This design was run with modified .lib files in place of the original ASAP7 PDK's. Gate delays, capacitances and power were changed (see the excerpt below), so these are not the results of the original ASAP7. The PDK's .lef, .gds and wire RC files are unchanged.

`src/rtl/led_scanner.sv`:
```
// HUB75 scan engine for a 64x64 panel: issues pixel coordinates to a painter,
// pairs the top/bottom responses and drives shift clock, latch, OE and row address.
module led_scanner #(
   parameter int FRAME_BITS = 7,
   parameter int DELAY      = 3
) (
   input  logic                  clk,
   input  logic                  resetn,
   output logic [5:0]            x,
   output logic [5:0]            y,
   output logic [FRAME_BITS-1:0] frame,
   output logic [7:0]            subframe,
   input  logic [2:0]            rgb,
   output logic [2:0]            panel_rgb0,
   output logic [2:0]            panel_rgb1,
   output logic [4:0]            panel_addr,
   output logic                  panel_clk,
   output logic                  panel_lat,
   output logic                  panel_oe
);

   typedef enum logic [1:0] {SHIFT, DRAIN, BLANK, LATCH} state_t;

   localparam logic [7:0] LAST_Q    = 8'd127;
   localparam logic [7:0] DRAIN_END = 8'(129 + DELAY);

   state_t                state_q, state_d;
   logic [7:0]            cnt_q, cnt_d;
   logic [4:0]            row_q, row_d;
   logic [5:0]            x_q, x_d, y_q, y_d;
   logic [FRAME_BITS-1:0] frame_q, frame_d;
   logic [7:0]            subframe_q, subframe_d;
   logic [DELAY-1:0]      vld_q, vld_d, bot_q, bot_d;
   logic [2:0]            top_q, top_d, rgb0_q, rgb0_d, rgb1_q, rgb1_d;
   logic                  strobe_q, strobe_d;
   logic                  pclk_q, pclk_d, lat_q, lat_d, oe_q, oe_d;
   logic [4:0]            addr_q, addr_d;
   logic [6:0]            next_q;

   always_comb begin
      state_d    = state_q;
      cnt_d      = cnt_q + 8'd1;
      row_d      = row_q;
      x_d        = x_q;
      y_d        = y_q;
      frame_d    = frame_q;
      subframe_d = subframe_q;
      top_d      = top_q;
      rgb0_d     = rgb0_q;
      rgb1_d     = rgb1_q;
      strobe_d   = 1'b0;
      addr_d     = addr_q;
      oe_d       = oe_q;
      vld_d      = '0;
      bot_d      = '0;
      next_q     = cnt_q[6:0] + 7'd1;

      case (state_q)
         SHIFT: begin
            if (cnt_q == LAST_Q) begin
               state_d = DRAIN;
            end else begin
               x_d = next_q[6:1];
               y_d = {next_q[0], row_q};
            end
         end
         DRAIN: begin
            if (cnt_q == DRAIN_END) state_d = BLANK;
         end
         BLANK: begin
            state_d = LATCH;
         end
         LATCH: begin
            state_d = SHIFT;
            cnt_d   = 8'd0;
            row_d   = row_q + 5'd1;
            if (row_q == 5'd31) begin
               subframe_d = subframe_q + 8'd1;
               if (subframe_q == 8'd255) frame_d = frame_q + FRAME_BITS'(1);
            end
            x_d = 6'd0;
            y_d = {1'b0, row_d};
         end
         default: state_d = SHIFT;
      endcase

      // Each query launches a {valid, bottom} token that lands when its rgb is due.
      vld_d[0] = (state_q == SHIFT);
      bot_d[0] = cnt_q[0];
      for (int i = 1; i < DELAY; i++) begin
         vld_d[i] = vld_q[i-1];
         bot_d[i] = bot_q[i-1];
      end

      if (vld_q[DELAY-1]) begin
         if (bot_q[DELAY-1]) begin
            rgb0_d   = top_q;
            rgb1_d   = rgb;
            strobe_d = 1'b1;
         end else begin
            top_d = rgb;
         end
      end

      // Shift clock trails the data by one cycle so its rising edge sits mid-hold.
      pclk_d = strobe_q;
      lat_d  = (state_d == LATCH);
      if (state_d == LATCH) addr_d = row_q;
      if (state_d == BLANK) oe_d = 1'b1;
      else if (state_q == LATCH) oe_d = 1'b0;
   end

   always_ff @(posedge clk or negedge resetn) begin
      if (!resetn) begin
         state_q    <= SHIFT;
         cnt_q      <= 8'd0;
         row_q      <= 5'd0;
         x_q        <= 6'd0;
         y_q        <= 6'd0;
         frame_q    <= '0;
         subframe_q <= 8'd0;
         vld_q      <= '0;
         bot_q      <= '0;
         top_q      <= 3'd0;
         rgb0_q     <= 3'd0;
         rgb1_q     <= 3'd0;
         strobe_q   <= 1'b0;
         pclk_q     <= 1'b0;
         lat_q      <= 1'b0;
         oe_q       <= 1'b1;
         addr_q     <= 5'd0;
      end else begin
         state_q    <= state_d;
         cnt_q      <= cnt_d;
         row_q      <= row_d;
         x_q        <= x_d;
         y_q        <= y_d;
         frame_q    <= frame_d;
         subframe_q <= subframe_d;
         vld_q      <= vld_d;
         bot_q      <= bot_d;
         top_q      <= top_d;
         rgb0_q     <= rgb0_d;
         rgb1_q     <= rgb1_d;
         strobe_q   <= strobe_d;
         pclk_q     <= pclk_d;
         lat_q      <= lat_d;
         oe_q       <= oe_d;
         addr_q     <= addr_d;
      end
   end

   assign x          = x_q;
   assign y          = y_q;
   assign frame      = frame_q;
   assign subframe   = subframe_q;
   assign panel_rgb0 = rgb0_q;
   assign panel_rgb1 = rgb1_q;
   assign panel_addr = addr_q;
   assign panel_clk  = pclk_q;
   assign panel_lat  = lat_q;
   assign panel_oe   = oe_q;

endmodule

```
`config.mk`:
```
export PLATFORM = asap7
export DESIGN_NAME = led_scanner
export DESIGN_NICKNAME = d
export VERILOG_FILES = /design/src/rtl/led_scanner.sv
export SDC_FILE = /design/constraint.sdc
export NUM_CORES = 1
export LEC_CHECK = 0
export BC_NLDM_LIB_FILES = /design/modified/asap7sc7p5t_AO_RVT_FF_nldm_211120.lib /design/modified/asap7sc7p5t_INVBUF_RVT_FF_nldm_220122.lib /design/modified/asap7sc7p5t_OA_RVT_FF_nldm_211120.lib /design/modified/asap7sc7p5t_SIMPLE_RVT_FF_nldm_211120.lib /design/modified/asap7sc7p5t_SEQ_RVT_FF_nldm_220123.lib
export BUFFER_PORTS_ARGS = -buffer_cell BUFx2_ASAP7_75t_R
export CAP_MARGIN = 10
export CORE_MARGIN = 1
export CORE_UTILIZATION = 61
export CORNER = BC
export DETAILED_ROUTE_END_ITERATION = 7
export PLACE_DENSITY = 0.84
export SLEW_MARGIN = 20
export SYNTH_ARGS = -nofsm -noshare
export SYNTH_HDL_FRONTEND = slang
export SYNTH_SLANG_ARGS = --single-unit
```
`constraint.sdc`:
```
# times in ps, capacitances in fF
create_clock -name clk -period 445 [get_ports clk]
set_input_delay 89 -clock clk [delete_from_list [all_inputs] [get_ports clk]]
set_output_delay 89 -clock clk [all_outputs]
set_load 1 [all_outputs]
```
`asap7_excerpts/config.mk`:
```
# Some lines of asap7/config.mk
# A value set with ?= is a default, which the design's own settings replace.
export DONT_USE_CELLS          = *x1p*_ASAP7* *xp*_ASAP7*
export DONT_USE_CELLS          += SDF* ICG*
export IO_PLACER_H             ?= M4
export IO_PLACER_V             ?= M5
export MIN_ROUTING_LAYER       ?= M2
export MIN_CLK_ROUTING_LAYER   ?= M4
export MAX_ROUTING_LAYER       ?= M7
```
`asap7_excerpts/tech.lef`:
```
# Some lines of asap7/lef/asap7_tech_1x_201209.lef
LAYER M2
  TYPE ROUTING ;
  DIRECTION HORIZONTAL ;
  WIDTH 0.018 ;
  PITCH 0.045 0.036 ;
END M2
LAYER M3
  TYPE ROUTING ;
  DIRECTION VERTICAL ;
  PITCH 0.036 ;
  WIDTH 0.018 ;
END M3
LAYER M4
  TYPE ROUTING ;
  DIRECTION HORIZONTAL ;
  PITCH 0.048 ;
  WIDTH 0.024 ;
END M4
LAYER M5
  TYPE ROUTING ;
  DIRECTION VERTICAL ;
  PITCH 0.048 ;
  WIDTH 0.024 ;
END M5
LAYER M6
  TYPE ROUTING ;
  DIRECTION HORIZONTAL ;
  PITCH 0.064 ;
  WIDTH 0.032 ;
END M6
LAYER M7
  TYPE ROUTING ;
  DIRECTION VERTICAL ;
  PITCH 0.064 ;
  WIDTH 0.032 ;
  TYPE ROUTING ;
  DIRECTION VERTICAL ;
END M7
# Some lines of asap7/lef/asap7sc7p5t_28_R_1x_220121a.lef
SITE asap7sc7p5t
  CLASS CORE ;
  SIZE 0.054 BY 0.270 ;
END asap7sc7p5t
```
`asap7_excerpts/setRC.tcl`:
```
# Some lines of asap7/setRC.tcl
# kohm/um and fF/um, for estimates until the routed wires are extracted.
set_layer_rc -layer M2 -resistance 4.62311E-02 -capacitance 1.84542E-01
set_layer_rc -layer M3 -resistance 3.63251E-02 -capacitance 1.53955E-01
set_layer_rc -layer M4 -resistance 2.03083E-02 -capacitance 1.89434E-01
set_layer_rc -layer M5 -resistance 1.93005E-02 -capacitance 1.71593E-01
set_layer_rc -layer M6 -resistance 1.18619E-02 -capacitance 1.76146E-01
set_layer_rc -layer M7 -resistance 1.25311E-02 -capacitance 1.47030E-01
set_wire_rc -signal -resistance 3.23151E-02 -capacitance 1.73323E-01
set_wire_rc -clock -resistance 5.13971E-02 -capacitance 1.44549E-01
```
`asap7_excerpts/modified/cells.lib`:
```
/* modified .lib (not the original values) */
/* An excerpt, not the whole library; the values are the modified ones that the flow read. Cells:
   for some kinds of gate, the type with the most total area after synthesis of the first run. It
   also covers part of the worst setup path after layout of the first run. Some of that path's arcs
   have their delay table, with only the index points near the path's slews and loads. Of an arc's
   conditions, only those that set its delay on the path are kept. The other tables are samples, cut
   to their first index points. All files have the units and conditions of the first. Everything
   else is left out. */
/* /design/modified/asap7sc7p5t_AO_RVT_FF_nldm_211120.lib (modified) */
library (asap7sc7p5t_AO_RVT_FF_nldm_211120) {
  delay_model : table_lookup;
  capacitive_load_unit (1,ff);
  leakage_power_unit : "1pW";
  time_unit : "1ps";
  voltage_unit : "1V";
  input_threshold_pct_fall : 50;
  input_threshold_pct_rise : 50;
  nom_voltage : 0.77;
  output_threshold_pct_fall : 50;
  output_threshold_pct_rise : 50;
  slew_lower_threshold_pct_fall : 10;
  slew_lower_threshold_pct_rise : 10;
  slew_upper_threshold_pct_fall : 90;
  slew_upper_threshold_pct_rise : 90;
  lu_table_template (delay_template_7x7_x1) {
    variable_1 : input_net_transition;
    variable_2 : total_output_net_capacitance;
  }
  cell (AO21x1_ASAP7_75t_R) {
    area : 0.08748;
    leakage_power () {
      value : 44.2882;
    }
    pin (Y) {
      direction : output;
      function : "(A1 * A2) + (B)";
    }
    pin (A1) {
      direction : input;
      capacitance : 0.824611;
    }
    pin (A2) {
      direction : input;
      capacitance : 0.84345;
    }
    pin (B) {
      direction : input;
      capacitance : 0.843836;
    }
  }
  cell (AO21x2_ASAP7_75t_R) {
    area : 0.10206;
    pin (Y) {
      direction : output;
      function : "(A1 * A2) + (B)";
      timing () {
        related_pin : "A2";
        timing_sense : positive_unate;
        timing_type : combinational;
        cell_fall (delay_template_7x7_x1) {
          index_1 ("10, 20");
          index_2 ("11.52, 23.04, 46.08");
          values ( \
            "33.4601, 47.7428, 75.8292", \
            "36.5619, 50.831, 78.923" \
          );
        }
      }
    }
    pin (A1) {
      direction : input;
      capacitance : 0.824115;
    }
    pin (A2) {
      direction : input;
      capacitance : 0.845292;
    }
    pin (B) {
      direction : input;
      capacitance : 0.845629;
    }
  }
  cell (AO32x1_ASAP7_75t_R) {
    area : 0.11664;
    pin (Y) {
      direction : output;
      function : "(A1 * A2 * A3) + (B1 * B2)";
      timing () {
        related_pin : "B1";
        timing_sense : positive_unate;
        timing_type : combinational;
        when : "(A1 * A2 * !A3 * B2)";
        cell_rise (delay_template_7x7_x1) {
          index_1 ("20, 40, 80");
          index_2 ("0.72, 1.44");
          values ( \
            "22.0412, 24.9489", \
            "26.3419, 29.3183", \
            "32.0704, 35.1601" \
          );
        }
      }
    }
    pin (A1) {
      direction : input;
      capacitance : 0.739391;
    }
    pin (A2) {
      direction : input;
      capacitance : 0.62475;
    }
    pin (A3) {
      direction : input;
      capacitance : 0.688206;
    }
    pin (B1) {
      direction : input;
      capacitance : 0.646259;
    }
    pin (B2) {
      direction : input;
      capacitance : 0.589308;
    }
  }
}
/* /design/modified/asap7sc7p5t_INVBUF_RVT_FF_nldm_220122.lib (modified) */
library (asap7sc7p5t_INVBUF_RVT_FF_nldm_211120) {
  lu_table_template (delay_template_7x7_x1) {
    variable_1 : input_net_transition;
    variable_2 : total_output_net_capacitance;
  }
  power_lut_template (power_template_7x7_x1) {
    variable_1 : input_transition_time;
    variable_2 : total_output_net_capacitance;
  }
  cell (BUFx8_ASAP7_75t_R) {
    area : 0.17496;
    leakage_power () {
      value : 197.874;
    }
    pin (Y) {
      direction : output;
      function : "A";
      timing () {
        related_pin : "A";
        timing_sense : positive_unate;
        timing_type : combinational;
        cell_rise (delay_template_7x7_x1) {
          index_1 ("5, 10");
          index_2 ("5.76, 11.52, 23.04");
          values ( \
            "19.1998, 22.1997, 27.3281", \
            "20.9511, 23.9534, 29.1197" \
          );
        }
      }
    }
    pin (A) {
      direction : input;
      capacitance : 1.25719;
    }
  }
  cell (INVx1_ASAP7_75t_R) {
    area : 0.04374;
    leakage_power () {
      value : 26.4191;
    }
    pin (Y) {
      direction : output;
      function : "!A";
      timing () {
        related_pin : "A";
        timing_sense : negative_unate;
        timing_type : combinational;
        cell_rise (delay_template_7x7_x1) {
          index_1 ("20, 40");
          index_2 ("2.88, 5.76, 11.52, 23.04");
          values ( \
            "12.3772, 18.232, 29.808, 52.94", \
            "16.5093, 23.5686, 35.3281, 58.5526" \
          );
        }
      }
      internal_power () {
        related_pin : "A";
        rise_power (power_template_7x7_x1) {
          index_1 ("5, 10");
          index_2 ("0.72, 1.44");
          values ( \
            "0.162359, 0.167214", \
            "0.156323, 0.159246" \
          );
        }
      }
    }
    pin (A) {
      direction : input;
      capacitance : 0.656367;
    }
  }
}
/* /design/modified/asap7sc7p5t_OA_RVT_FF_nldm_211120.lib (modified) */
library (asap7sc7p5t_OA_RVT_FF_nldm_211120) {
  lu_table_template (delay_template_7x7_x1) {
    variable_1 : input_net_transition;
    variable_2 : total_output_net_capacitance;
  }
  cell (OA21x2_ASAP7_75t_R) {
    area : 0.10206;
    leakage_power () {
      value : 79.3233;
    }
    pin (Y) {
      direction : output;
      function : "(A1 * B) + (A2 * B)";
      timing () {
        related_pin : "A1";
        timing_sense : positive_unate;
        timing_type : combinational;
        cell_rise (delay_template_7x7_x1) {
          index_1 ("5, 10, 20");
          index_2 ("1.44, 2.88, 5.76");
          values ( \
            "19.4095, 22.55, 27.9292", \
            "21.2232, 24.3643, 29.7394", \
            "24.7004, 27.8092, 33.1733" \
          );
        }
      }
    }
    pin (A1) {
      direction : input;
      capacitance : 0.822415;
    }
    pin (A2) {
      direction : input;
      capacitance : 0.862492;
    }
    pin (B) {
      direction : input;
      capacitance : 0.846307;
    }
  }
}
/* /design/modified/asap7sc7p5t_SIMPLE_RVT_FF_nldm_211120.lib (modified) */
library (asap7sc7p5t_SIMPLE_RVT_FF_nldm_250407) {
  lu_table_template (delay_template_7x7) {
    variable_1 : input_net_transition;
    variable_2 : total_output_net_capacitance;
  }
  power_lut_template (power_template_7x7) {
    variable_1 : input_transition_time;
    variable_2 : total_output_net_capacitance;
  }
  cell (AND2x2_ASAP7_75t_R) {
    area : 0.08748;
    cell_leakage_power : 57.5754;
    leakage_power () {
      value : 57.5754;
    }
    pin (Y) {
      direction : output;
      function : "(A * B)";
      timing () {
        related_pin : "A";
        timing_sense : positive_unate;
        timing_type : combinational;
        cell_rise (delay_template_7x7) {
          index_1 ("5, 10, 20");
          index_2 ("1.44, 2.88");
          values ( \
            "11.1414, 13.0492", \
            "11.8851, 13.791", \
            "13.2123, 15.1283" \
          );
        }
      }
    }
    pin (A) {
      direction : input;
      capacitance : 0.62208;
    }
    pin (B) {
      direction : input;
      capacitance : 0.634712;
    }
  }
  cell (NAND2x1_ASAP7_75t_R) {
    area : 0.08748;
    cell_leakage_power : 67.9112;
    leakage_power () {
      value : 67.9112;
    }
    pin (Y) {
      direction : output;
      function : "(!A) + (!B)";
      timing () {
        related_pin : "A";
        timing_sense : negative_unate;
        timing_type : combinational;
        cell_rise (delay_template_7x7) {
          index_1 ("5, 10");
          index_2 ("0.72, 1.44");
          values ( \
            "10.0039, 12.5868", \
            "12.1182, 14.7166" \
          );
        }
      }
    }
    pin (A) {
      direction : input;
      capacitance : 1.06819;
    }
    pin (B) {
      direction : input;
      capacitance : 1.06974;
    }
  }
  cell (NOR2x1_ASAP7_75t_R) {
    area : 0.08748;
    cell_leakage_power : 33.0285;
    leakage_power () {
      value : 33.0285;
    }
    pin (Y) {
      direction : output;
      function : "(!A * !B)";
      timing () {
        related_pin : "A";
        timing_sense : negative_unate;
        timing_type : combinational;
        cell_rise (delay_template_7x7) {
          index_1 ("5, 10, 20");
          index_2 ("0.72, 1.44, 2.88");
          values ( \
            "5.90341, 7.54702, 10.7617", \
            "6.96379, 8.65986, 11.8906", \
            "8.3299, 10.3521, 13.942" \
          );
        }
      }
    }
    pin (A) {
      direction : input;
      capacitance : 1.35091;
    }
    pin (B) {
      direction : input;
      capacitance : 1.3692;
    }
  }
  cell (OR3x1_ASAP7_75t_R) {
    area : 0.08748;
    cell_leakage_power : 58.2454;
    leakage_power () {
      value : 58.2454;
    }
    pin (Y) {
      direction : output;
      function : "(A) + (B) + (C)";
    }
    pin (A) {
      direction : input;
      capacitance : 0.699454;
    }
    pin (B) {
      direction : input;
      capacitance : 0.65611;
    }
    pin (C) {
      direction : input;
      capacitance : 0.691507;
    }
  }
  cell (OR4x2_ASAP7_75t_R) {
    area : 0.11664;
    pin (Y) {
      direction : output;
      function : "(A) + (B) + (C) + (D)";
      timing () {
        related_pin : "D";
        timing_sense : positive_unate;
        timing_type : combinational;
        cell_fall (delay_template_7x7) {
          index_1 ("10, 20, 40, 80");
          index_2 ("1.44, 2.88");
          values ( \
            "23.6604, 26.0531", \
            "24.7309, 27.1225", \
            "26.6541, 29.0447", \
            "29.454, 31.9214" \
          );
        }
      }
    }
    pin (A) {
      direction : input;
      capacitance : 0.70294;
    }
    pin (B) {
      direction : input;
      capacitance : 0.656948;
    }
    pin (C) {
      direction : input;
      capacitance : 0.654501;
    }
    pin (D) {
      direction : input;
      capacitance : 0.673795;
    }
  }
  cell (OR5x1_ASAP7_75t_R) {
    area : 0.11664;
    pin (Y) {
      direction : output;
      function : "(A) + (B) + (C) + (D) + (E)";
      timing () {
        related_pin : "E";
        timing_sense : positive_unate;
        timing_type : combinational;
        cell_fall (delay_template_7x7) {
          index_1 ("20, 40, 80, 160");
          index_2 ("2.88, 5.76, 11.52");
          values ( \
            "30.75, 36.9417, 47.6969", \
            "32.5004, 38.7152, 49.4761", \
            "34.8836, 41.1868, 52.0791", \
            "38.231, 44.7365, 55.7989" \
          );
        }
      }
    }
    pin (A) {
      direction : input;
      capacitance : 0.607054;
    }
    pin (B) {
      direction : input;
      capacitance : 0.559051;
    }
    pin (C) {
      direction : input;
      capacitance : 0.556907;
    }
    pin (D) {
      direction : input;
      capacitance : 0.557342;
    }
    pin (E) {
      direction : input;
      capacitance : 0.600964;
    }
  }
  cell (TIEHIx1_ASAP7_75t_R) {
    area : 0.04374;
    cell_leakage_power : 0.665931;
    leakage_power () {
      value : 0.665931;
    }
    pin (H) {
      direction : output;
      function : "1";
    }
  }
  cell (XNOR2x2_ASAP7_75t_R) {
    area : 0.16038;
    cell_leakage_power : 131.21;
    leakage_power () {
      value : 131.21;
    }
    pin (Y) {
      direction : output;
      function : "(A * B) + (!A * !B)";
      timing () {
        related_pin : "A";
        timing_sense : non_unate;
        timing_type : combinational;
        cell_rise (delay_template_7x7) {
          index_1 ("5, 10");
          index_2 ("1.44, 2.88");
          values ( \
            "16.1735, 17.9421", \
            "17.0747, 18.8475" \
          );
        }
      }
      internal_power () {
        related_pin : "B";
        rise_power (power_template_7x7) {
          index_1 ("5, 10, 20");
          index_2 ("1.44, 2.88");
          values ( \
            "1.79376, 1.82207", \
            "1.77663, 1.80324", \
            "1.76624, 1.79339" \
          );
        }
      }
    }
    pin (A) {
      direction : input;
      capacitance : 1.41773;
    }
    pin (B) {
      direction : input;
      capacitance : 1.32879;
    }
  }
}
/* /design/modified/asap7sc7p5t_SEQ_RVT_FF_nldm_220123.lib (modified) */
library (asap7sc7p5t_SEQ_RVT_FF_nldm_220123) {
  lu_table_template (delay_template_7x7) {
    variable_1 : input_net_transition;
    variable_2 : total_output_net_capacitance;
  }
  power_lut_template (passive_power_template_7x1) {
    variable_1 : input_transition_time;
  }
  cell (DFFASRHQNx1_ASAP7_75t_R) {
    area : 0.37908;
    leakage_power () {
      value : 194.484;
    }
    pin (QN) {
      direction : output;
      function : "IQN";
      timing () {
        related_pin : "CLK";
        timing_sense : non_unate;
        timing_type : rising_edge;
        cell_fall (delay_template_7x7) {
          index_1 ("20, 40");
          index_2 ("5.76, 11.52, 23.04");
          values ( \
            "68.0176, 85.414, 116.442", \
            "72.6604, 90.0675, 121.134" \
          );
        }
      }
    }
    pin (CLK) {
      direction : input;
      capacitance : 0.679255;
      internal_power () {
        when : "(!D * !RESETN * !SETN * !QN)";
        rise_power (passive_power_template_7x1) {
          index_1 ("5, 10, 20");
          values ( \
            "0.438195, 0.431855, 0.425713" \
          );
        }
      }
    }
    pin (D) {
      direction : input;
      capacitance : 0.841629;
    }
    pin (RESETN) {
      direction : input;
      capacitance : 1.08393;
    }
    pin (SETN) {
      direction : input;
      capacitance : 1.57202;
    }
    ff (IQN,IQNN) {
      clear : "!SETN";
      clocked_on : "CLK";
      next_state : "!D";
      preset : "!RESETN";
    }
  }
}
```
The following results are with the modified .lib, not the original.
== Yosys cells after proc, flatten, opt, wreduce, memory -nomap -nowiden ==
Cells that the tools add are included.

* Register bits: 66
* Input port bits: 5
* Output and inout bits: 41
* Logic and storage cells: 53

* $add $sub $neg: 5
* Eq/ne operators: 10
* Mux-type cells: 12
* Bitwise logic cells: 1
* Reduce and logical (&&, ||, !) cells: 8

{| class="wikitable"
|+ Operator list
! operator !! number
|-
| one-hot mux 6 bit (2 select lines) || 2
|-
| adder 8 x 1 -> 8 bit, second input constant || 2
|-
| equality test 8 bit, second input constant || 2
|-
| adder 7 x 1 -> 7 bit, second input constant || 2
|-
| two-way mux 6 bit || 2
|-
| equality test 2 bit, second input constant || 4
|-
| equality test 8 x 7 -> 1 bit, second input constant || 1
|-
| two-way mux 8 bit || 1
|-
| one-hot mux 2 bit (4 select lines) || 1
|-
| AND reduction 2 bit || 4
|-
| adder 5 x 1 -> 5 bit, second input constant || 1
|-
| equality test 5 bit, second input constant || 1
|-
| two-way mux 1 bit || 4
|-
| two-way mux 2 bit || 2
|-
| nonzero test 2 bit || 2
|-
| AND reduction 3 bit || 1
|-
| equality test 2 x 1 -> 1 bit, second input constant || 1
|-
| logical NOT 2 bit || 1
|-
| inequality test 2 bit, second input constant || 1
|-
| inverter 1 bit || 1
|}

== Logic depth before layout (Yosys ltp) ==
Gate-level depths: netlist of the first run.

* Depth in word-level cells: 5
* Depth in mapped cells: 6
* Gate-level depth less buffers: 5

== Least setup slack after synthesis of the first run ==
Ideal clock, no wire load.

* Kind: flip-flop to flip-flop
* Start point: register cnt_q[0]
* End point: register x_q[0], in the netlist x[0]
* Setup time: 16.7 ps
* Arrival: 195.1 ps
* Data required time: 428.3 ps
* Path slack: 233.2 ps
* Cell stages (with the launch flop): 7
* Buffers on the path: 1
* Period minus slack after synthesis: 211.8 ps
* Cells stage by stage: DFFASRHQNx1 > OR5x1 > OR4x2 > AO21x2 > INVx1 > BUFx8 > AO21x1

* Longest elaborated chain between the ends: 3
* Elaborated cells on any way between the ends: 6
* Classes of those cells: add/sub (1); eq/ne (2); mux (2); reduce/logical (1)

{| class="wikitable"
|+ Ends and longest elaborated chain
! element !! line !! RTL
|-
| start: declaration || 28 || <nowiki>logic [7:0] cnt_q, cnt_d;</nowiki>
|-
| start signal: assignment || 134 || <nowiki>cnt_q <= cnt_d;</nowiki>
|-
| adder 7 x 1 -> 7 bit or equality test 8 x 7 -> 1 bit (tied branches) || 56, 60 ||
|-
| two-way mux 6 bit or inequality test 2 bit (tied branches) || -- ||
|-
| one-hot mux 6 bit (2 select lines) or AND reduction 2 bit (tied branches) || -- ||
|-
| end signal: assignment || 118 || <nowiki>x_q <= 6'd0;</nowiki>
|-
| end signal: assignment || 136 || <nowiki>x_q <= x_d;</nowiki>
|-
| end: declaration || 30 || <nowiki>logic [5:0] x_q, x_d, y_q, y_d;</nowiki>
|}

Several ways; a longest one is shown, not always the timed one. The select of a mux whose other input is x is not followed.
A chain may end at the register's enable or synchronous reset.

== Worst setup path in the final report of the first run ==
* Start point: register cnt_q[0]
* End point: register x_q[5], in the netlist x[5]

The elaborated chain is that of the path after synthesis.

== The excerpt's cells in the synthesized netlist of the first run ==
{| class="wikitable"
|+ Instances and area
! cell !! number !! area of all instances (µm²)
|-
| DFFASRHQNx1 || 66 || 25.019
|-
| INVx1 || 52 || 2.274
|-
| XNOR2x2 || 13 || 2.085
|-
| AND2x2 || 18 || 1.575
|-
| AO21x1 || 16 || 1.400
|-
| NAND2x1 || 13 || 1.137
|-
| OA21x2 || 9 || 0.919
|-
| NOR2x1 || 10 || 0.875
|-
| OR3x1 || 10 || 0.875
|-
| OR5x1 || 3 || 0.350
|-
| AO32x1 || 2 || 0.233
|-
| BUFx8 || 1 || 0.175
|-
| OR4x2 || 1 || 0.117
|-
| AO21x2 || 1 || 0.102
|-
| TIEHIx1 || 1 || 0.044
|-
| types not in the excerpt (13) || 35 || 3.922
|-
| all cells || 251 || 41.101
|}

== Slew, load and delay along the final worst setup path of the first run ==
With extracted wires. A load is pins plus wire; the timer also models wire resistance, so a delay can differ from the table's value at that load.

* Kind: flip-flop to flip-flop
* Launch clock arrival: 57.7 ps

{| class="wikitable"
|+ Arc by arc
! cell !! arc !! transitions !! wire delay to the input (ps) !! input slew (ps) !! load capacitance (fF) !! arc delay (ps)
|-
| DFFASRHQNx1 || CLK->QN || rise->fall || 0.0 || 36.6 || 6.56 || 74.0
|-
| OR5x1 || E->Y || fall->fall || 0.7 || 51.4 || 4.13 || 35.6
|-
| OR4x2 || D->Y || fall->fall || 0.3 || 22.5 || 2.83 || 27.2
|-
| AO21x2 || A2->Y || fall->fall || 0.2 || 11.7 || 12.07 || 33.2
|-
| INVx1 || A->Y || fall->rise || 1.9 || 38.9 || 10.52 || 32.4
|-
| AO32x1 || B1->Y || rise->rise || 1.1 || 54.0 || 0.92 || 29.2
|}

* Arrival: 293.5 ps
* Data required time: 487.6 ps
* Path slack: 194.1 ps

The following results are with the modified .lib, not the original.
==> run_results.csv, run 1 <==
group,metric,value,unit
worst_setup_path,slowest_stage,"DFFASRHQNx1",
final_layout,nets,373,
route,wl_per_cell,1.46,um
timing,post-route-min-period,251,ps
power,max-vdd-ir-drop,0.00221,V
worst_setup_path,critPathLaunch,"cnt_q[0]",
clock_network,post-cts-setup-buffers,0,
floorplan,dieArea,104,sq um
logic_synthesis,ys.flop_type,"DFFASRHQNx1",
final_layout,area_growth,22.8,%
worst_setup_path,cp.arrival,293,ps
logic_synthesis,post_synth_xor_area_fraction,6.63,%
global_route,grt_overflow_total,0,
worst_setup_path,crit_chain,"OR5x1 > OR4x2 > AO21x2 > INVx1 > AO32x1",
clock_network,postCtsHoldBufs,0,
clock_network,cts_buffers,9,
clock_network,root_buffer,"BUFx2",
placed_design,port_buffers,45,
route,dr_wl_m3,315,um
logic_synthesis,yosysWarnings,1,
global_route,grt_max_degree,40,
placed_design,routabilityCongestion,0.535,
floorplan,die_h,10.2,um
logic_synthesis,yosys.area_share.simple,16.5,%
route,via_count,2483,
final_layout,fin_util,76.4,%
logic_synthesis,netlist-cell-type-count,28,
route,vias_per_cell,5.73,
timing,finalMaxSlewViolations,0,
clock_network,cts_tree,"built",
floorplan,start_util,62.2,%
worst_setup_path,reg2reg_from,"cnt_q[0]",
worst_hold_path,min-delay-start,"bot_q[0]",
timing,relSlewSlack,44.5,%
worst_setup_path,cp.required,488,ps
clock_network,h-tree-depth,3,
worst_setup_path,slowest_delay,74,ps
route,wl_m4,66,um
worst_setup_path,crit_type,"reg -> reg",
logic_synthesis,synthArstFlopShare,100,%
clock_network,cts_max_path_buffers,2,
route,drtIter0Drc,85,
logic_synthesis,synth_top_cell_area_share,60.9,%
logic_synthesis,syn_area_per_cell,0.164,sq um
route,drc_errors,0,
logic_synthesis,synth_compound_area_share,9.01,%
global_route,grt_pass1_wl,1060,um
final_layout,diodes,0,
clock_network,path_clk_slew,37,ps
worst_hold_path,hp-class,"reg -> reg",
clock_network,clock_latency,58,ps
flow_run,drv_cap,0,
power,p_per_area,7660,nW/um^2
timing,min_period_over_period,56.4,%
status,outcome,"completed",
route,firstDrtPassIters,3,
clock_network,cts_resized,0,
global_route,grtUsageTotal,8.10,%
logic_synthesis,yosys.area.top_type,"DFFASRHQNx1",
route,ant_nets,0,
route,routed_wl,631,um
timing,skew,5.77,ps
worst_setup_path,cp_max_fo,14,
timing,finalSetupViolCount,0,
timing,fin_tns_setup,0,ps
timing,setup_slack,194,ps
worst_setup_path,critPathCaptureType,"flop",
global_route,grt_pass1_vias,2402,
placed_design,dp_hpwl,479,um
floorplan,design.core.area,66.0,sq um
floorplan,pin_count,46,
timing,tightest_slew,178,ps
logic_synthesis,ys_seq_area_share,60.9,%
logic_synthesis,ys_ff_latch,66,
worst_setup_path,crit_path_start_kind,"flop",
floorplan,chipWidth,10.2,um
timing,fmax,3990,MHz
timing,rsz0062_at_grt,"false",
power,p_leak,0.0194,uW
route,wirelength_m2,216,um
logic_synthesis,synthAdderAreaFrac,0,%
logic_synthesis,synth_cells,251,
placed_design,pre_cts_ws,203,ps
final_layout,drive_above_1_share,31.6,%
final_layout,fillers,343,
clock_network,cts.sinks,66,
logic_synthesis,synth_comb_area_leader,"simple AND/OR/NAND/NOR gates",
logic_synthesis,netlist_area,41.1,sq um
logic_synthesis,synth_area_leaders,"DFFASRHQNx1, INVx1, XNOR2x2",
floorplan,rows,30,
timing,hold_viol,0,
## cells in the final DEF, fill, tap and decap left out
cell type,instances
AND4x2,1
AO31x2,1
AO21x2,1
INVx4,2
OR2x4,1
OR3x1,10
AND3x1,7
BUFx2,54
TIEHIx1,66
AND2x2,18
INVx3,1
OR2x2,5
OR5x1,3
CKINVDCx5p33,2
XNOR2x2,13
OA21x2,9
OR4x2,1
INVx1,52
OR3x4,2
AO21x1,16
INVx2,1
BUFx6f,1
AO32x1,2
OAI21x1,5
AOI21x1,2
DFFASRHQNx1,66
XOR2x2,4
OR4x1,3
NAND2x1,13
NOR2x1,10
BUFx16f,1
## per-layer routing
| layer | track usage (%) | vias to the layer above | part of all wire [%] |
|---|---|---|---|
| M7 | 0 | - | 0 |
| M6 | 0 | 0 | 0 |
| M5 | 3.96 | 0 | 5.1 |
| M4 | 2.88 | 30 | 10 |
| M3 | 15.9 | 135 | 50 |
| M2 | 17.4 | 1373 | 34 |
| M1 | - | 945 | - |
## metrics by stage
step | power [uW] | hold slack [ps] | std cells | instance area, sq um
5_1_grt | 396 | 30.0 | 433 | 50.5
4_1_cts | 387 | 29.5 | 433 | 50.5
2_1_floorplan | 203 | 33.0 | 316 | 43.9
6_report | 387 | 29.6 | 433 | 50.5
3_3_place_gp | 212 | 33.1 | 417 | 48.6
3_5_place_dp | 212 | 33.2 | 417 | 48.6
## sequential cells by signal (all words and copies together), names as in the netlist, 2 cells and up
signal / count
frame: 7
state_q: 2
cnt_q: 8
x: 6
top_q: 3
y: 6
panel_rgb1: 3
panel_rgb0: 3
panel_addr: 5
bot_q: 3
subframe: 8
vld_q: 3
row_q: 5
## cells in the mapped netlist (all sizes together) (4+ instances only)
| library cell | number |
|---|---|
| OR3 | 12 |
| DFFASRHQN | 66 |
| OR2 | 6 |
| OAI21 | 5 |
| XOR2 | 4 |
| AO21 | 17 |
| XNOR2 | 13 |
| NOR2 | 10 |
| AND2 | 18 |
| BUF | 5 |
| NAND2 | 13 |
| OA21 | 9 |
| INV | 52 |
| AND3 | 7 |
| OR4 | 4 |
## power breakdown
| part | total, uW | switching [uW] | internal [uW] |
|---|---|---|---|
| Sequential | 187 | 1.04 | 186 |
| Clock | 180 | 109 | 71.2 |
| Combinational | 19.0 | 14.8 | 4.16 |
## kinds of logic (layout without fill, tap and decap cells)
group | after synthesis | count (layout)
and+or+nand+nor | 74 | 74
DFF | 66 | 66
buffers and inverters | 57 | 114
AOI/OAI and AO/OA | 36 | 36
xor gates and xnor gates | 17 | 17
other | 1 | 66
## worst max-delay path, delay by kind of cell, from the launching register on
family / cells / cell delay [ps]
AND/OR/NAND/NOR: 2 / 63
AO/OA/AOI/OAI: 2 / 62
buffers and inverters: 1 / 32
flip-flops: 1 / 74
## cell type report
class	count	area [sq um]	area share, %
multi-input cells	127	13.2	26.2
clock inverters	6	0.948	1.88
repair buffers	46	3.43	6.79
inverters	52	2.27	4.50
clock buffers	10	0.977	1.93
tie cells	66	2.89	5.72
flip-flops and latches	66	25.0	49.6
well taps	60	1.75	3.47
## path summary, 6_finish.rpt
path | slack, ps | end | depth (start not counted)
min in group asynchronous | 63 | subframe[4] | 1
max reg2reg | 194 | x[5] | 5
min reg2reg | 30 | bot_q[1] | 1
max in group asynchronous | 286 | row_q[1] | 2
max | 194 | x[5] | 5
min | 30 | bot_q[1] | 1
No activity file was read; power rests on OpenSTA's default activity.
==> run 2, diff against run 1 <==
--- a/config.mk
+++ b/config.mk
@@ -9,10 +9,10 @@
 export BUFFER_PORTS_ARGS = -buffer_cell BUFx2_ASAP7_75t_R
 export CAP_MARGIN = 10
 export CORE_MARGIN = 1
-export CORE_UTILIZATION = 61
+export CORE_UTILIZATION = 57
 export CORNER = BC
 export DETAILED_ROUTE_END_ITERATION = 7
-export PLACE_DENSITY = 0.84
+export PLACE_DENSITY = 0.8
 export SLEW_MARGIN = 20
 export SYNTH_ARGS = -nofsm -noshare
 export SYNTH_HDL_FRONTEND = slang
==> constraint.sdc (replaced) <==
# times in ps, capacitances in fF
create_clock -name clk -period 246 [get_ports clk]
set_input_delay 49.2 -clock clk [delete_from_list [all_inputs] [get_ports clk]]
set_output_delay 49.2 -clock clk [all_outputs]
set_load 1 [all_outputs]
The following results are with the modified .lib, not the original.
==> run_results.csv, run 2 (synthesis results as in run 1) <==
group,metric,value,unit
worst_setup_path,reg2reg_depth,5,
floorplan,design.core.area,70.5,sq um
route,wirelength_m2,232,um
floorplan,chipWidth,10.5,um
timing,rsz0062_at_grt,"false",
route,drtIter0Drc,51,
timing,fmax,4550,MHz
route,ant_nets,0,
worst_setup_path,slowest_delay,64,ps
timing,skew,5.03,ps
status,outcome,"completed",
global_route,grt_overflow_total,0,
route,wl_per_cell,1.45,um
timing,relSlewSlack,74.9,%
worst_setup_path,reg2reg_from,"cnt_q[2]",
power,p_sw_share,31.5,%
route,dr_wl_m3,315,um
clock_network,cts_tree,"built",
final_layout,drive_above_1_share,33.2,%
route,wl_m4,66,um
global_route,grtUsagem2,16.6,%
clock_network,cts.sinks,66,
timing,finalMaxSlewViolations,0,
placed_design,port_buffers,45,
timing,hold_viol,0,
power,clockPowerShare,45.0,%
clock_network,cts_buffers,9,
worst_setup_path,cp.arrival,261,ps
clock_network,cts_resized,0,
final_layout,nets,382,
timing,finalSetupViolCount,0,
final_layout,diodes,0,
clock_network,cts_max_path_buffers,2,
worst_hold_path,hp-class,"in -> async",
placed_design,dp.cells,424,
worst_setup_path,timing.rr.end,"x[5]",
power,p_leak,0.0198,uW
floorplan,rows,31,
worst_setup_path,crit_path_start_kind,"flop",
floorplan,pin_count,46,
route,drc_errors,0,
power,max-vdd-ir-drop,0.00336,V
final_layout,fillers,374,
power,p_per_area,13500,nW/um^2
clock_network,clock_latency,57,ps
power,p_int,468,uW
global_route,m4_usage,2.83,%
worst_setup_path,r2r_setup_slack,26,ps
floorplan,die_h,10.5,um
power,seqPwrFrac,49.6,%
power,pwr-share-comb,5.4,%
timing,timing.hold.ws,8.12,ps
worst_setup_path,crit_type,"reg -> reg",
final_layout,final_cell_mix,"DFFASRHQNx1, TIEHIx1, BUFx2",
timing,tightest_slew,80.4,ps
global_route,grt_max_degree,38,
route,routed_wl,644,um
clock_network,h-tree-depth,3,
worst_setup_path,cp.required,287,ps
clock_network,root_buffer,"BUFx2",
final_layout,fin_util,72.0,%
final_layout,area_growth,23.5,%
global_route,grt_pass1_vias,2380,
timing,post-route-min-period,220,ps
route,firstDrtPassIters,3,
placed_design,dp_hpwl,473,um
timing,min_period_over_period,89.3,%
worst_setup_path,critPathLaunch,"cnt_q[2]",
flow_run,drv_cap,0,
worst_setup_path,critPathCaptureType,"flop",
worst_setup_path,slowest_stage,"DFFASRHQNx1",
global_route,busiest_layer,"M2",
global_route,grtUsageTotal,7.71,%
clock_network,path_clk_slew,35,ps
placed_design,routabilityCongestion,0.513,
power,netSwitchingPower,215,uW
final_layout,fin_cells,444,
global_route,grt_pass1_wl,1080,um
power,power,683,uW
route,via_count,2524,
floorplan,start_util,58.3,%
worst_setup_path,crit_chain,"OR5x1 > OR4x2 > AO21x2 > INVx1 > AO32x1",
worst_setup_path,cp_max_fo,11,
final_layout,multi_input_area,13.2,sq um
route,vias_per_cell,5.68,
floorplan,dieArea,110,sq um
global_route,grtUsagem3,14.7,%
final_layout,seqCellArea,25.0,sq um
timing,fin_tns_setup,0,ps
run 2: timing repair:
| action | 4_1_cts | 5_1_grt |
|---|---|---|
| setup buffers | 0 | 0 |
| endpoints found under the setup margin | 0 | 0 |
| hold buffers | 1 | 3 |
| endpoints found under the hold margin | 14 | 5 |
run 2: worst max-delay path, delay by kind of cell, from the launching register on:
kind | cells | cell delay [ps]
AO/OA/AOI/OAI | 2 | 50
buffers and inverters | 1 | 26
AND/OR/NAND/NOR | 2 | 62
flip-flops | 1 | 64
run 2: how the worst max path moves through the flow:
stage                end  slack, ps  cells after the start
floorplan           x[0]         34                      6
global placement    x[5]         38                      5
detailed placement  x[5]         36                      5
CTS                 x[5]         28                      5
global route        x[5]         22                      5
finish              x[5]         26                      5
run 2: per-layer routing:
metal,vias to the layer above,part of all wire (%)
M7,-,0
M6,0,0
M5,0,4.7
M4,32,10
M3,134,49
M2,1395,36
M1,963,-
run 2: metrics by stage:
step	worst slack [ps]	area (sq um)
3_3_place_gp	38.3	49.1
3_5_place_dp	35.6	49.1
2_1_floorplan	34.2	43.9
5_1_grt	21.7	50.8
6_report	26.3	50.8
4_1_cts	28.0	50.5
run 2: area by class of cell:
cell class	instances	share of cell area (%)
inverter	52	4.48
tap	62	3.56
clock inverter	6	0.833
sequential	66	49.3
timing repair buffer	55	8.19
clock buffer	10	1.92
tie	66	5.69
multi-input combinational	127	26.0
run 2: power groups by stage:
stage               clock network, uW  registers, uW  logic, uW
finish                            308            339       36.9
global route                      324            339       38.9
CTS                               310            339       35.1
detailed placement                  0            349       34.6
global placement                    0            349       34.5
floorplan                           0            349       17.7
==> run 3, diff against run 2 <==
--- a/config.mk
+++ b/config.mk
@@ -12,7 +12,7 @@
 export CORE_UTILIZATION = 57
 export CORNER = BC
 export DETAILED_ROUTE_END_ITERATION = 7
-export PLACE_DENSITY = 0.8
+export PLACE_DENSITY = 0.82
 export SLEW_MARGIN = 20
 export SYNTH_ARGS = -nofsm -noshare
 export SYNTH_HDL_FRONTEND = slang
The following results are with the modified .lib, not the original.
==> run_results.csv, run 3 (synthesis results as in run 1) <==
group,metric,value,unit
status,outcome,"completed",
timing,hold_viol,0,
clock_network,root_buffer,"BUFx2",
placed_design,dp_hpwl,471,um
timing,rsz0062_at_grt,"false",
final_layout,final_cell_mix,"DFFASRHQNx1, TIEHIx1, BUFx2",
clock_network,h-tree-depth,3,
timing,tightest_slew,95.5,ps
route,routed_wl,634,um
route,vias_per_cell,5.68,
route,ant_nets,0,
worst_setup_path,reg2reg_depth,5,
worst_setup_path,critPathCaptureType,"flop",
power,p_leak,0.0201,uW
timing,setup_slack,16.4,ps
placed_design,post_dp_cell_area,49.1,sq um
final_layout,fin_area,51.3,sq um
timing,fin_tns_setup,0,ps
route,drtIter0Drc,40,
floorplan,chipWidth,10.5,um
route,wirelength_m2,237,um
final_layout,fillers,374,
floorplan,design.core.area,70.5,sq um
route,drc_errors,0,
timing,finalSetupViolCount,0,
timing,finalMaxSlewViolations,0,
timing,min_period_over_period,93.3,%
clock_network,cts_buffers,9,
clock_network,post-cts-setup-buffers,0,
clock_network,cts_max_path_buffers,2,
placed_design,port_buffers,45,
clock_network,path_clk_slew,35,ps
timing,post-route-min-period,230,ps
timing,skew,5.49,ps
global_route,grt_max_degree,24,
clock_network,cts.sinks,66,
route,wl_per_cell,1.43,um
worst_setup_path,crit_type,"reg -> reg",
floorplan,dieArea,110,sq um
worst_setup_path,r2r_setup_slack,16,ps
route,via_count,2522,
timing,fmax,4360,MHz
worst_setup_path,cp.required,288,ps
route,wl_m4,61,um
route,dr_wl_m3,306,um
floorplan,pin_count,46,
placed_design,pre_cts_ws,25.1,ps
power,max-vdd-ir-drop,0.00478,V
worst_setup_path,timing.rr.end,"x[5]",
placed_design,routabilityCongestion,0.509,
floorplan,die_h,10.5,um
final_layout,nets,382,
worst_setup_path,cp.arrival,272,ps
timing,timing.hold.ws,9.57,ps
floorplan,start_util,58.3,%
worst_setup_path,cp_max_fo,11,
power,p_per_area,14500,nW/um^2
clock_network,cts_tree,"built",
global_route,grtUsageTotal,7.63,%
final_layout,area_growth,24.8,%
timing,relSlewSlack,70.2,%
flow_run,drv_cap,0,
worst_setup_path,crit_path_start_kind,"flop",
final_layout,diodes,0,
route,firstDrtPassIters,4,
clock_network,clock_latency,59,ps
global_route,grt_overflow_total,0,
worst_hold_path,hp-class,"in -> async",
worst_setup_path,reg2reg_from,"cnt_q[0]",
final_layout,drive_above_1_share,33.2,%
power,power,745,uW
global_route,grt_pass1_vias,2420,
floorplan,rows,31,
global_route,grt_pass1_wl,1080,um
==> run 3: cell count changes in the layout (fill, tap and decap cells not counted) <==
cell / delta
CKINVDCx6p67: +1
BUFx16f: +1
INVx2: -2
==> run 3: where the power goes <==
group,switching [uW],internal [uW]
registers,1.81,337
logic,27.5,9.84
clock network,197,172
total,227,518
==> run 3: how the worst max path moves through the flow <==
stage | from | end | depth (start not counted)
floorplan | cnt_q[0] | x[0] | 6
global placement | cnt_q[0] | x[5] | 5
detailed placement | cnt_q[0] | x[5] | 5
CTS | cnt_q[0] | x[5] | 5
global route | cnt_q[0] | x[5] | 5
finish | cnt_q[0] | x[5] | 5
==> run 3: metrics by stage <==
stage,std cells,utilization (%)
2_1_floorplan,316,-
3_3_place_gp,424,69.6
3_5_place_dp,424,69.6
4_1_cts,441,72.5
5_1_grt,444,72.8
6_report,444,72.8
==> run 3: per-layer routing <==
metal	share of wire [%]	vias to the layer above	track usage [%]
M7	0	-	0
M6	0	0	0
M5	4.3	0	3.86
M4	9.6	29	2.65
M3	48	126	14.3
M2	37	1404	17.1
M1	-	963	-
==> run 3: worst max-delay path, stage by stage, from the launching register on <==
cell	delay, ps
DFFASRHQNx1	75
OR5x1	36
OR4x2	27
AO21x2	20
INVx1	26
AO32x1	29
==> run 3: what timing repair did <==
action | in CTS | in global routing
resized for setup | 0 | 0
endpoints found under the hold margin | 16 | 5
hold buffers | 1 | 3
==> run 3: cell type report <==
cell class | count | area [sq um] | share of cell area, %
repair buffers | 55 | 4.16 | 8.10
tie cells | 66 | 2.89 | 5.63
multi-input cells | 127 | 13.2 | 25.7
clock inverters | 5 | 0.656 | 1.28
flip-flops and latches | 66 | 25.0 | 48.8
clock buffers | 11 | 1.30 | 2.53
well taps | 62 | 1.81 | 3.52
inverters | 52 | 2.27 | 4.43
